**config.mk**
```make
export PLATFORM = asap7
export DESIGN_NAME = cpu_sequencer
export DESIGN_NICKNAME = d
export VERILOG_FILES = /design/src/rtl/cpu_pkg.sv /design/src/rtl/regfile8x8.sv /design/src/rtl/cpu_sequencer.sv
export SDC_FILE = /design/constraint.sdc
export NUM_CORES = 1
export LEC_CHECK = 0
export BUFFER_PORTS_ARGS = -buffer_cell BUFx4_ASAP7_75t_R
export CAP_MARGIN = 10
export CORE_ASPECT_RATIO = 0.9
export CORE_MARGIN = 1
export CORE_UTILIZATION = 64
export CORNER = BC
export CTS_CLUSTER_DIAMETER = 40
export DETAILED_ROUTE_END_ITERATION = 8
export GPL_TIMING_DRIVEN = 0
export PLACE_DENSITY = 0.87
export SYNTH_ARGS = -nofsm -noshare
export SYNTH_HDL_FRONTEND = slang
export SYNTH_SLANG_ARGS = --single-unit
```
**constraint.sdc**
```tcl
# times in ps, capacitances in fF
create_clock -name clk -period 826 [get_ports clk]
set_clock_uncertainty 5 [all_clocks]
set_input_delay 82.6 -clock clk [delete_from_list [all_inputs] [get_ports clk]]
set_output_delay 82.6 -clock clk [all_outputs]
set_load 2 [all_outputs]
```
**src/rtl/cpu_pkg.sv**
```systemverilog
// cpu_pkg: opcodes, FSM states, instruction fields and status bits shared by the ALU and sequencer
package cpu_pkg;
  typedef enum logic [1:0] {FETCH, DECODE, EXEC, HALT} state_t;
  localparam logic [4:0] OP_RETX   = 5'd0;
  localparam logic [4:0] OP_RETY   = 5'd1;
  localparam logic [4:0] OP_ADD    = 5'd2;
  localparam logic [4:0] OP_SUB    = 5'd3;
  localparam logic [4:0] OP_CMP    = 5'd4;
  localparam logic [4:0] OP_LSHIFT = 5'd5;
  localparam logic [4:0] OP_LDI    = 5'b11000;
  localparam logic [4:0] OP_JMP    = 5'b11001;
  localparam logic [4:0] OP_JEQ    = 5'b11010;
  localparam logic [4:0] OP_HALT   = 5'b11111;
  localparam int OP_LSB = 11;
  localparam int RD_LSB = 8;
  localparam int RA_LSB = 5;
  localparam int RB_LSB = 2;
  localparam int S_EQ   = 0;
  localparam int S_ZERO = 1;
  function automatic logic is_alu(input logic [4:0] op);
    return op <= OP_LSHIFT;
  endfunction
endpackage

```
**src/rtl/regfile8x8.sv**
```systemverilog
// regfile8x8: 8x8 register file, two async read ports, one sync write port, async clear
module regfile8x8 (
  input  logic       clk,
  input  logic       rst,
  input  logic       i_we,
  input  logic [2:0] i_wa,
  input  logic [7:0] i_wd,
  input  logic [2:0] i_ra,
  input  logic [2:0] i_rb,
  output logic [7:0] o_ra,
  output logic [7:0] o_rb
);
  logic [7:0] r_mem [8];
  always_ff @(posedge clk or posedge rst)
    if (rst) for (int i = 0; i < 8; i++) r_mem[i] <= '0;
    else if (i_we) r_mem[i_wa] <= i_wd;
  assign o_ra = r_mem[i_ra];
  assign o_rb = r_mem[i_rb];
endmodule

```
**src/rtl/cpu_sequencer.sv**
```systemverilog
// cpu_sequencer: fetch/decode/execute controller driving the 8-bit ALU
module cpu_sequencer
  import cpu_pkg::*;
(
  input  logic        clk,
  input  logic        rst,
  output logic        imem_req,
  output logic [7:0]  imem_addr,
  input  logic        imem_ack,
  input  logic [15:0] imem_data,
  output logic [4:0]  alu_aop,
  output logic [7:0]  alu_x,
  output logic [7:0]  alu_y,
  output logic [7:0]  alu_s,
  input  logic [7:0]  alu_o,
  input  logic [7:0]  alu_os,
  output logic [7:0]  pc,
  output logic        halted
);
  state_t      r_state, w_next;
  logic [15:0] r_ir;
  logic [7:0]  r_pc, r_s, r_x, r_y, w_imm, w_rd_a, w_rd_b, w_wd, w_pc_next;
  logic [4:0]  r_aop, w_op;
  logic [2:0]  w_rd, w_ra, w_rb;
  logic        w_we;
  assign w_op  = r_ir[OP_LSB +: 5];
  assign w_rd  = r_ir[RD_LSB +: 3];
  assign w_ra  = r_ir[RA_LSB +: 3];
  assign w_rb  = r_ir[RB_LSB +: 3];
  assign w_imm = r_ir[7:0];
  regfile8x8 u_rf (
    .clk  (clk),
    .rst  (rst),
    .i_we (w_we),
    .i_wa (w_rd),
    .i_wd (w_wd),
    .i_ra (w_ra),
    .i_rb (w_rb),
    .o_ra (w_rd_a),
    .o_rb (w_rd_b)
  );
  always_comb begin
    w_next = r_state == FETCH  ? (imem_ack ? DECODE : FETCH) :
             r_state == DECODE ? EXEC :
             r_state == EXEC   ? (w_op == OP_HALT ? HALT : FETCH) : HALT;
    w_we = r_state == EXEC && ((is_alu(w_op) && w_op != OP_CMP) || w_op == OP_LDI);
    w_wd = w_op == OP_LDI ? w_imm : alu_o;
    w_pc_next = (w_op == OP_JMP || (w_op == OP_JEQ && r_s[S_EQ])) ? w_imm :
                w_op == OP_HALT ? r_pc : r_pc + 8'd1;
  end
  always_ff @(posedge clk or posedge rst)
    if (rst) begin
      r_state <= FETCH;
      r_ir    <= '0;
      r_pc    <= '0;
      r_s     <= '0;
      r_aop   <= '0;
      r_x     <= '0;
      r_y     <= '0;
    end else begin
      r_state <= w_next;
      if (r_state == FETCH && imem_ack) r_ir <= imem_data;
      if (r_state == DECODE) begin
        r_aop <= w_op;
        r_x   <= w_rd_a;
        r_y   <= w_rd_b;
      end
      if (r_state == EXEC) begin
        r_pc <= w_pc_next;
        if (is_alu(w_op)) r_s <= alu_os;
      end
    end
  assign imem_req  = r_state == FETCH && !rst;
  assign imem_addr = r_pc;
  assign pc        = r_pc;
  assign alu_aop   = r_aop;
  assign alu_x     = r_x;
  assign alu_y     = r_y;
  assign alu_s     = r_s;
  assign halted    = r_state == HALT;
endmodule
```
==> results of run 1 <==
## through the flow
stage | instance area [um^2] | cells | hold WS [ps] | util
floorplan | 107.6 | 881 | 33.08 | -
global placement | 118.5 | 1050 | 34.16 | 0.7506
detailed placement | 118.8 | 1051 | 34.47 | 0.7529
CTS | 123.9 | 1083 | 33.72 | 0.7850
global route | 123.9 | 1083 | 31.88 | 0.7850
finish | 123.9 | 1083 | 34.55 | 0.7850
## routing by layer
metal / track usage / vias up
M1: - / 2912
M4: 0.05415 / 91
M2: 0.3381 / 4200
M7: 0 / -
M5: 0.03754 / 0
M6: 0 / 0
M3: 0.2701 / 757
## how the worst max path moves through the flow
stage,start,endpoint,slack [ps],depth (start not counted)
6_report,rst,imem_req,489,5
5_1_grt,rst,imem_req,485,5
4_1_cts,rst,imem_req,497,5
3_5_place_dp,rst,imem_req,499,5
3_3_place_gp,rst,imem_req,266,4
2_1_floorplan,rst,imem_req,358,2
## layout by cell type, fill, tap and decap left out
cell type    netlist  final
BUFx2             52     53
OA211x2           56     56
OR3x1             24     24
BUFx6f             3      3
BUFx10             0     16
NOR3x1             1      1
INVx1             87     86
AND2x2             8      8
AND3x2             1      1
BUFx8              0      2
OAI21x1            4      4
TIEHIx1            1    119
AO21x1            62     62
BUFx12             0      2
AO221x1            1      1
NAND2x1           74     74
AOI22x1            1      1
NAND2x2            2      2
AND5x1             2      2
OA21x2            61     61
NOR2x1            40     40
INVx3              0      7
INVx4              0      2
BUFx4              0     82
INVx5              0      2
AO32x1             5      5
BUFx16f            0      1
OR2x2             11     11
BUFx3              6      6
AND4x1             8      8
INVx2              1      1
AOI21x1           74     74
AND3x1            56     56
OR4x1              3      3
DFFASRHQNx1      119    119
## cell type report
cell class	count	area share
multi-input cells	494	0.3931
tie cells	119	0.04201
clock buffers	22	0.03437
inverters	88	0.03142
well taps	88	0.02071
repair buffers	82	0.06932
flip-flops and latches	119	0.3641
clock inverters	10	0.006591
plain buffers	61	0.03837
## power groups by stage
stage | sequential, uW | clock (uW) | combinational (uW)
6_report | 411 | 246 | 716
5_1_grt | 415 | 254 | 742
3_5_place_dp | 415 | 0 | 710
3_3_place_gp | 417 | 0 | 703
4_1_cts | 410 | 246 | 712
2_1_floorplan | 409 | 0 | 560
## cell families after synthesis
family / after synthesis / synth area share
buffers and inverters: 149 / 0.08409
AO/OA/AOI/OAI: 264 / 0.2748
other: 1 / 0.0004269
AND/OR/NAND/NOR: 230 / 0.2005
flip-flops: 119 / 0.4402
## flip-flops by register name, summed over array words and instances, names as in the netlist
register	flops
alu_aop	5
alu_s	8
alu_x	8
alu_y	8
imem_addr	8
r_ir	16
r_state	2
u_rf.r_mem	64
==> impl_metrics.py, run 1 <==
metrics = {
    "run_status": {
        "status": "finished, final reports clean",
    },
    "setup_path": {
        "crit_path_max_incr_delay_ps": 42,
        "required_ps": 738,
        "rrSetupSlack_ps": 584,
        "crit_top_cell": "BUFx4",
        "critPathLaunchType": "input port",
        "cpMaxStageDelayCell": "INVx3",
        "path_class": "in -> out",
        "critPathTopFamily": "buffers and inverters",
        "arrival_ps": 250,
        "path_buf_inv": 4,
        "r2r-end": "u_rf.r_mem[38]$_DFFE_PP0P_",
        "rr_startpoint": "r_ir[15]$_DFFE_PP0P_",
        "crit_fanout": 62,
        "r2r_cells": 5,
        "cp-end-kind": "output port",
        "cp_cell_sequence": "BUFx4, INVx3, BUFx16f, AND3x1, BUFx4",
    },
    "logic_synthesis": {
        "syn_inst": 763,
        "yosysSeqAreaShare": 0.4402,
        "yosysTopAreaCell": "DFFASRHQNx1",
        "syn_area_um2": 102.5,
        "syn_avg_cell_area_um2": 0.1343,
        "yosys-top-cells-count": "DFFASRHQNx1 (119), INVx1 (87), AOI21x1 (74), NAND2x1 (74), AO21x1 (62)",
        "yosysWarnings": 1,
        "ys_dominant_reg_cell": "DFFASRHQNx1",
        "synth_cell_types": 27,
        "synth-seq-cells": 119,
        "synth_most_common_cell": "DFFASRHQNx1",
        "synthTopCellsByArea": "DFFASRHQNx1 (44%), AOI21x1 (8.4%), OA211x2 (6.4%)",
        "netlist.area_leader.share": 0.4402,
        "synthArstFlopShare": 1.000,
    },
    "grt": {
        "grt_max_degree": 63,
        "grt_pass1_wl_mm": 3.726,
        "grt_use_total": 0.1416,
        "grt_pass1_vias": 7084,
        "grt_overflow": 0,
    },
    "clocking": {
        "cts_sinks": 119,
        "cts_resized": 0,
        "holdBufCountCts": 0,
        "h-tree-depth": 4,
        "cts.reportedPaths.clkPinSlew_ps": 11,
        "clockBufferDepth": 2,
        "cts_tree": "built",
        "clk_latency_ps": 62,
        "cts_setup_buffers": 0,
        "cts_buffers": 17,
        "root_buffer": "BUFx4",
    },
    "run": {
        "maxCapViolCount": 0,
    },
    "routing": {
        "firstDrtPassIters": 4,
        "top_layer_used": "M5",
        "vias": 7960,
        "drtAntennaViolNets": 0,
        "vias_per_cell": 7.350,
        "drc_errors": 0,
        "wire_per_inst_um": 2.247,
        "drt-initial-drc-count": 217,
        "routed_wl_mm": 2.434,
        "dr_wl_m4_um": 450,
        "dr_wl_m3_mm": 1.180,
        "m2_length_um": 734,
    },
    "timing": {
        "relSlewSlack": 0.5231,
        "period_minus_slack_ps": 337.4,
        "finalSetupViolCount": 0,
        "setup_ws_ps": 488.6,
        "tightest_slew_ps": 152.6,
        "hold_viol": 0,
        "rsz0062_at_grt": "no",
        "final.period_utilization": 0.4084,
        "setup_tns_ps": 0,
        "max_freq_ghz": 2.964,
        "finalMaxSlewViolations": 0,
    },
    "floorplan": {
        "initial_utilization": 0.6493,
        "dieWidth_um": 15.34,
        "die_y_um": 14.00,
        "core_area_um2": 157.8,
        "die-area_um2": 214.8,
        "io-pin-count": 82,
        "num_rows": 44,
    },
    "finish": {
        "n_fill_cell": 801,
        "seq_area_um2": 45.11,
        "antenna_cells": 0,
        "drive_above_1_share": 0.3176,
        "multiInputGateArea_um2": 48.70,
        "syn_to_final_growth_pct": 20.90,
        "finalNetCount": 1017,
    },
    "power_and_ir_drop": {
        "peakVddDrop_v": 0.003071,
        "pwr_density_cell_nw_per_um2": 11090,
        "power.leakage_uw": 0.06936,
        "p_clk_frac": 0.179,
        "switching_share": 0.3824,
        "power.total_uw": 1374,
        "p_comb_frac": 0.521,
        "p_int_uw": 848.2,
        "p_seq_frac": 0.299,
        "p_sw_uw": 525.3,
    },
    "placed_design": {
        "place_hpwl_mm": 1.790,
        "io_buffers": 81,
        "post-place-ws_ps": 498.8,
        "gp_congestion": 0.6307,
    },
    "hold_path": {
        "worstHoldPathType": "reg -> reg",
        "hold_depth": 1,
        "holdCritStartpoint": "u_rf.r_mem[24]$_DFFE_PP0P_",
        "min_to": "u_rf.r_mem[24]$_DFFE_PP0P_",
    },
}
Note: power is estimated with default switching activity, not from simulation.
==> run 2, diff against run 1 <==
--- a/config.mk
+++ b/config.mk
@@ -9,12 +9,12 @@
 export CAP_MARGIN = 10
 export CORE_ASPECT_RATIO = 0.9
 export CORE_MARGIN = 1
-export CORE_UTILIZATION = 64
+export CORE_UTILIZATION = 60
 export CORNER = BC
 export CTS_CLUSTER_DIAMETER = 40
 export DETAILED_ROUTE_END_ITERATION = 8
 export GPL_TIMING_DRIVEN = 0
-export PLACE_DENSITY = 0.87
+export PLACE_DENSITY = 0.83
 export SYNTH_ARGS = -nofsm -noshare
 export SYNTH_HDL_FRONTEND = slang
 export SYNTH_SLANG_ARGS = --single-unit
==> constraint.sdc (replaced) <==
# times in ps, capacitances in fF
create_clock -name clk -period 350 [get_ports clk]
set_clock_uncertainty 5 [all_clocks]
set_input_delay 35 -clock clk [delete_from_list [all_inputs] [get_ports clk]]
set_output_delay 35 -clock clk [all_outputs]
set_load 2 [all_outputs]
==> impl_metrics.py, run 2 (synthesis results as in run 1) <==
metrics = {
    "setup_path": {
        "cpMaxStageDelayCell": "DFFASRHQNx1",
        "path_buf_inv": 2,
        "cp-end-kind": "flop",
        "cp_cell_sequence": "NOR2x1, AND5x1, AO21x1, BUFx6f, BUFx6f, NAND2x2, AOI21x1",
        "crit_top_cell": "BUFx6f",
        "crit_path_max_incr_delay_ps": 55,
        "required_ps": 392,
        "critPathLaunchType": "flop",
        "path_class": "reg -> reg",
        "arrival_ps": 285,
        "critPathTopFamily": "simple AND/OR/NAND/NOR gates",
        "crit_fanout": 10,
    },
    "grt": {
        "grt_max_degree": 56,
        "grt_pass1_vias": 7257,
        "grt_pass1_wl_mm": 3.913,
        "grt_overflow": 0,
        "grt_use_total": 0.1388,
    },
    "timing": {
        "max_freq_ghz": 4.107,
        "hold_viol": 0,
        "setup_tns_ps": 0,
        "relSlewSlack": 0.7331,
        "period_minus_slack_ps": 243.5,
        "finalMaxSlewViolations": 0,
        "finalSetupViolCount": 0,
        "rsz0062_at_grt": "no",
        "tightest_slew_ps": 85.42,
        "final.period_utilization": 0.6957,
    },
    "routing": {
        "wire_per_inst_um": 2.264,
        "drtAntennaViolNets": 0,
        "vias_per_cell": 7.463,
        "routed_wl_mm": 2.570,
        "drt-initial-drc-count": 206,
        "firstDrtPassIters": 5,
        "drc_errors": 0,
        "vias": 8471,
    },
    "clocking": {
        "cts.reportedPaths.clkPinSlew_ps": 11,
        "cts_sinks": 119,
        "cts_setup_buffers": 0,
        "cts_tree": "built",
        "clockBufferDepth": 2,
        "cts_buffers": 17,
        "clk_latency_ps": 63,
        "h-tree-depth": 4,
        "root_buffer": "BUFx4",
        "cts_resized": 0,
    },
    "finish": {
        "final_cells": 1135,
        "antenna_cells": 0,
        "largest_reg_flops": 64,
        "syn_to_final_growth_pct": 24.80,
        "layout_common_cells": "DFFASRHQNx1 (119), TIEHIx1 (119), BUFx2 (105)",
        "finalNetCount": 1068,
        "largest_registers": "u_rf.r_mem x64, r_ir x16",
        "largest_register": "u_rf.r_mem",
        "n_fill_cell": 883,
        "drive_above_1_share": 0.3502,
    },
    "power_and_ir_drop": {
        "p_clk_frac": 0.178,
        "p_sw_uw": 1241,
        "power.leakage_uw": 0.07184,
        "switching_share": 0.3799,
        "p_comb_frac": 0.524,
        "p_int_uw": 2025,
        "p_seq_frac": 0.298,
        "pwr_density_cell_nw_per_um2": 25540,
        "peakVddDrop_v": 0.006613,
    },
    "placed_design": {
        "place_hpwl_mm": 1.818,
        "io_buffers": 81,
        "gp_congestion": 0.6175,
        "dp.cells": 1054,
    },
    "floorplan": {
        "dieWidth_um": 15.78,
        "num_rows": 45,
        "initial_utilization": 0.6149,
        "die-area_um2": 227.1,
        "die_y_um": 14.40,
        "io-pin-count": 82,
        "core_area_um2": 166.6,
    },
    "run": {
        "maxCapViolCount": 0,
    },
    "run_status": {
        "status": "finished, final reports clean",
    },
    "hold_path": {
        "worstHoldPathType": "in -> async",
    },
}
-- run 2: cell types whose count changed in the layout (fill, tap and decap cells not counted) --
cell	previous run	this run
INVx3	7	5
INVx5	2	0
BUFx2	53	105
BUFx8	2	3
BUFx16f	1	2
-- run 2: layer usage --
| metal | global-route usage | wire (um) | vias up | part of all wire |
|---|---|---|---|---|
| M1 | - | - | 3013 | - |
| M2 | 0.3388 | 799 | 4508 | 0.31 |
| M3 | 0.2667 | 1231 | 863 | 0.48 |
| M4 | 0.04366 | 480 | 87 | 0.19 |
| M5 | 0.03450 | 59 | 0 | 0.023 |
| M6 | 0 | 0 | 0 | 0 |
| M7 | 0 | 0 | - | 0 |
-- run 2: cell type report --
type	count	area [um^2]	share of cell area
inverters	88	3.893	0.03044
flip-flops and latches	119	45.11	0.3528
clock buffers	25	4.578	0.03580
well taps	90	2.624	0.02052
clock inverters	6	0.4666	0.003648
tie cells	119	5.205	0.04070
repair buffers	133	12.55	0.09816
multi-input cells	494	48.70	0.3808
plain buffers	61	4.753	0.03717
-- run 2: worst paths after layout --
kind | startpoint | to | slack, ps | cells past startpoint
min reg2reg | u_rf.r_mem[24]$_DFFE_PP0P_ | u_rf.r_mem[24]$_DFFE_PP0P_ | 34 | 1
min in group clk | alu_o[0] | u_rf.r_mem[32]$_DFFE_PP0P_ | 7 | 3
max in group asynchronous | rst | u_rf.r_mem[58]$_DFFE_PP0P_ | 242 | 6
max | r_ir[14]$_DFFE_PP0P_ | u_rf.r_mem[61]$_DFFE_PP0P_ | 107 | 7
min | rst | alu_aop[3]$_DFFE_PP0P_ | 2 | 4
max reg2reg | r_ir[14]$_DFFE_PP0P_ | u_rf.r_mem[61]$_DFFE_PP0P_ | 107 | 7
-- run 2: worst min-delay path, cell delays in order --
cell and delay, ps:
BUFx2 10, BUFx4 17, BUFx2 14, INVx3 15
-- run 2: metrics by stage --
step           total power [uW]  hold slack, ps  instance area [um^2]  setup WS [ps]    util
2_1_floorplan              2281           33.08                 107.6          111.2       -
3_3_place_gp               2639           34.08                 118.5          53.80  0.7113
3_5_place_dp               2655           34.36                 119.2          113.4  0.7152
4_1_cts                    3240          0.3514                 127.5          110.4  0.7652
5_1_grt                    3355          0.2291                 127.9          98.93  0.7674
6_report                   3266           2.426                 127.9          106.5  0.7674
-- run 2: what timing repair did --
action | CTS | global route
setup endpoints to repair | 0 | 0
endpoints found under the hold margin | 36 | 5
hold buffers | 45 | 5
-- run 2: power groups by stage --
| stage | Combinational, uW | Clock (uW) | Sequential [uW] |
|---|---|---|---|
| floorplan | 1320 | 0 | 960 |
| finish | 1710 | 580 | 973 |
| global placement | 1660 | 0 | 980 |
| detailed placement | 1670 | 0 | 980 |
| CTS | 1690 | 579 | 970 |
| global route | 1770 | 600 | 983 |
==> run 3, diff against run 2 <==
--- a/config.mk
+++ b/config.mk
@@ -5,16 +5,17 @@
 export SDC_FILE = /design/constraint.sdc
 export NUM_CORES = 1
 export LEC_CHECK = 0
+export ABC_AREA = 1
 export BUFFER_PORTS_ARGS = -buffer_cell BUFx4_ASAP7_75t_R
 export CAP_MARGIN = 10
 export CORE_ASPECT_RATIO = 0.9
 export CORE_MARGIN = 1
-export CORE_UTILIZATION = 60
+export CORE_UTILIZATION = 54
 export CORNER = BC
 export CTS_CLUSTER_DIAMETER = 40
 export DETAILED_ROUTE_END_ITERATION = 8
 export GPL_TIMING_DRIVEN = 0
-export PLACE_DENSITY = 0.83
+export PLACE_DENSITY = 0.78
 export SYNTH_ARGS = -nofsm -noshare
 export SYNTH_HDL_FRONTEND = slang
 export SYNTH_SLANG_ARGS = --single-unit
==> constraint.sdc (replaced) <==
# times in ps, capacitances in fF
create_clock -name clk -period 210 [get_ports clk]
set_clock_uncertainty 5 [all_clocks]
set_input_delay 21 -clock clk [delete_from_list [all_inputs] [get_ports clk]]
set_output_delay 21 -clock clk [all_outputs]
set_load 2 [all_outputs]
==> impl_metrics.py, run 3 <==
metrics = {
    "routing": {
        "routed_wl_mm": 2.788,
        "dr_wl_m4_um": 416,
        "m2_length_um": 904,
        "top_layer_used": "M7",
        "wire_per_inst_um": 2.104,
        "drt-initial-drc-count": 232,
        "dr_wl_m3_mm": 1.366,
        "vias_per_cell": 6.723,
        "firstDrtPassIters": 4,
        "drc_errors": 0,
        "drtAntennaViolNets": 0,
        "vias": 8908,
    },
    "logic_synthesis": {
        "ys_dominant_reg_cell": "DFFASRHQNx1",
        "synth_comb_area_leader": "simple AND/OR/NAND/NOR gates",
        "syn_area_um2": 110.9,
        "synth_compound_area_frac": 0.2386,
        "yosysWarnings": 1,
        "yosys-top-cells-count": "NAND2x1 (232), INVx1 (127), DFFASRHQNx1 (119)",
        "netlist.area_leader.share": 0.4069,
        "synth_most_common_cell": "NAND2x1",
        "synthArstFlopShare": 1.000,
        "synthTopCellsByArea": "DFFASRHQNx1 (41%), NAND2x1 (18%), AO21x1 (7.3%)",
        "synthAdderAreaFrac": 0,
        "yosys.area_share.simple": 0.2619,
        "syn_avg_cell_area_um2": 0.1260,
        "yosysSeqAreaShare": 0.4069,
        "synth-seq-cells": 119,
        "synthXorXnorAreaFrac": 0.007234,
        "yosysTopAreaCell": "DFFASRHQNx1",
        "synth_cell_types": 27,
        "syn_inst": 880,
    },
    "clocking": {
        "cts_tree": "built",
        "cts_buffers": 17,
        "cts.reportedPaths.clkPinSlew_ps": 12,
        "cts_sinks": 119,
        "h-tree-depth": 4,
        "root_buffer": "BUFx4",
        "clk_latency_ps": 63,
        "clockBufferDepth": 2,
    },
    "finish": {
        "fin_area_um2": 143.9,
        "final_cells": 1325,
        "largest_register": "u_rf.r_mem",
        "antenna_cells": 0,
        "final_core_util": 0.7075,
        "final_common_cell": "NAND2x1",
        "largest_registers": "u_rf.r_mem x64, r_ir x16",
        "drive_above_1_share": 0.2988,
        "syn_to_final_growth_pct": 29.82,
        "n_fill_cell": 1003,
        "layout_common_cells": "NAND2x1 (229), INVx1 (123), DFFASRHQNx1 (119), TIEHIx1 (119), BUFx2 (115)",
        "finalNetCount": 1247,
        "largest_reg_flops": 64,
    },
    "timing": {
        "hold_viol": 0,
        "tightest_slew_ps": 98.72,
        "max_freq_ghz": 4.677,
        "period_minus_slack_ps": 213.8,
        "rsz0062_at_grt": "yes",
        "setup_ws_ps": -3.806,
        "finalMaxSlewViolations": 0,
        "finalSetupViolCount": 27,
        "final.period_utilization": 1.018,
        "relSlewSlack": 0.6915,
    },
    "setup_path": {
        "critPathTopFamily": "simple AND/OR/NAND/NOR gates",
        "crit_cells": 9,
        "critPathLaunchType": "flop",
        "rr_startpoint": "r_ir[12]$_DFFE_PP0P_",
        "required_ps": 251,
        "cp_cell_sequence": "BUFx6f, NAND2x1, NOR2x1, INVx2, NAND3x2, AOI21x1, BUFx6f, NAND2x1, NAND2x1",
        "r2r_cells": 9,
        "path_buf_inv": 3,
        "path_class": "reg -> reg",
        "crit_fanout": 8,
        "crit_path_max_incr_delay_ps": 42,
        "startpoint": "r_ir[12]$_DFFE_PP0P_",
        "r2r-end": "u_rf.r_mem[15]$_DFFE_PP0P_",
        "cp-end-kind": "flop",
        "crit_top_cell": "NAND2x1",
        "cpMaxStageDelayCell": "DFFASRHQNx1",
        "arrival_ps": 255,
        "rrSetupSlack_ps": -4,
        "cp-endpoint": "u_rf.r_mem[15]$_DFFE_PP0P_",
    },
    "placed_design": {
        "gp_congestion": 0.6000,
        "io_buffers": 81,
        "post-place-ws_ps": -28.83,
        "dpl_cell_area_um2": 128.1,
        "place_hpwl_mm": 1.952,
        "dp.cells": 1181,
    },
    "hold_path": {
        "worstHoldPathType": "in -> async",
    },
    "run_status": {
        "status": "complete, but fails checks",
        "violations": "negative setup slack",
    },
    "power_and_ir_drop": {
        "peakVddDrop_v": 0.01530,
        "pwr_density_cell_nw_per_um2": 46420,
        "p_comb_frac": 0.584,
        "p_sw_uw": 2846,
        "p_seq_frac": 0.267,
        "switching_share": 0.4259,
        "p_int_uw": 3835,
        "p_clk_frac": 0.149,
        "power.total_uw": 6681,
        "power.leakage_uw": 0.07741,
    },
    "floorplan": {
        "core_area_um2": 203.4,
        "die_y_um": 15.59,
        "die-area_um2": 266.7,
        "io-pin-count": 82,
        "initial_utilization": 0.5450,
        "num_rows": 50,
        "dieWidth_um": 17.10,
    },
    "grt": {
        "grt_pass1_vias": 8046,
        "grt_use_total": 0.1274,
        "grt_pass1_wl_mm": 4.271,
        "grt_overflow": 0,
        "grt_max_degree": 61,
    },
    "run": {
        "maxCapViolCount": 0,
    },
}
## run 3: cell count changes after synthesis, sizes merged, moves of 10 or more
cell   previous run  this run
AO21             62        93
OA211            56         0
OR3              24         0
BUF              61        47
OAI21             4        62
NAND2            76       234
INV              88       130
OR2              11         1
AOI21            74        24
NOR2             40        72
AND3             57         9
## run 3: worst min-delay path by stage
stage	to	slack (ps)	cells past startpoint
floorplan	r_ir[12]$_DFFE_PP0P_	19	1
global placement	alu_s[6]$_DFFE_PP0P_	36	2
detailed placement	alu_s[7]$_DFFE_PP0P_	31	2
CTS	alu_s[2]$_DFFE_PP0P_	0.9	5
global route	alu_s[2]$_DFFE_PP0P_	1	5
finish	alu_s[2]$_DFFE_PP0P_	1	5
## run 3: cells by family (layout without fill, tap and decap cells)
| kind of cell | Yosys count | in the layout |
|---|---|---|
| buffers and inverters | 177 | 404 |
| AO/OA/AOI/OAI | 254 | 254 |
| AND/OR/NAND/NOR | 324 | 324 |
| flip-flops | 119 | 119 |
| other | 1 | 119 |
| XOR/XNOR | 5 | 5 |
## run 3: final cells by class
cell class | instances | area, um^2 | area share
Multi-Input combinational cell | 583 | 56.83 | 0.3949
Timing Repair Buffer | 195 | 18.92 | 0.1315
Clock inverter | 9 | 0.7727 | 0.005370
Tie cell | 119 | 5.205 | 0.03617
Tap cell | 100 | 2.916 | 0.02026
Inverter | 130 | 5.847 | 0.04063
Buffer | 47 | 3.864 | 0.02685
Clock buffer | 23 | 4.432 | 0.03080
Sequential cell | 119 | 45.11 | 0.3135
## run 3: routing by layer
layer / global-route usage / vias to the layer above
M1: - / 3294
M2: 0.3023 / 4742
M3: 0.2490 / 759
M4: 0.03458 / 106
M5: 0.03941 / 5
M6: 0.0002326 / 2
M7: 0.0008547 / -
## run 3: timing repair
action / CTS / global route
setup buffers: 26 / 11
endpoints found under the setup margin: 97 / 89
endpoints found under the hold margin: 143 / 0
gates resized for setup: 8 / 11
pin swaps: 17 / 14
hold buffers: 75 / 0
## run 3: per-stage QoR
| stage | hold slack, ps | TNS (ps) |
|---|---|---|
| finish | 1.046 | -37.11 |
| global route | 1.052 | -287.4 |
| CTS | 0.9125 | 0 |
| detailed placement | 31.24 | -1786 |
| global placement | 36.35 | -1693 |
| floorplan | 18.92 | -177.5 |
## run 3: power groups by stage
| stage | clock (uW) | sequential, uW | combinational [uW] |
|---|---|---|---|
| after floorplan | 0 | 1770 | 2880 |
| after global placement | 0 | 1810 | 3510 |
| after detailed placement | 0 | 1810 | 3550 |
| after CTS | 999 | 1780 | 3780 |
| after global routing | 1030 | 1800 | 4050 |
| final | 997 | 1780 | 3900 |
## run 3: worst reg2reg max path: stages (launching register included)
cell         delay (ps)
DFFASRHQNx1          42
BUFx6f               19
NAND2x1              18
NOR2x1               23
INVx2                14
NAND3x2              19
AOI21x1              17
BUFx6f               19
NAND2x1              11
NAND2x1              12
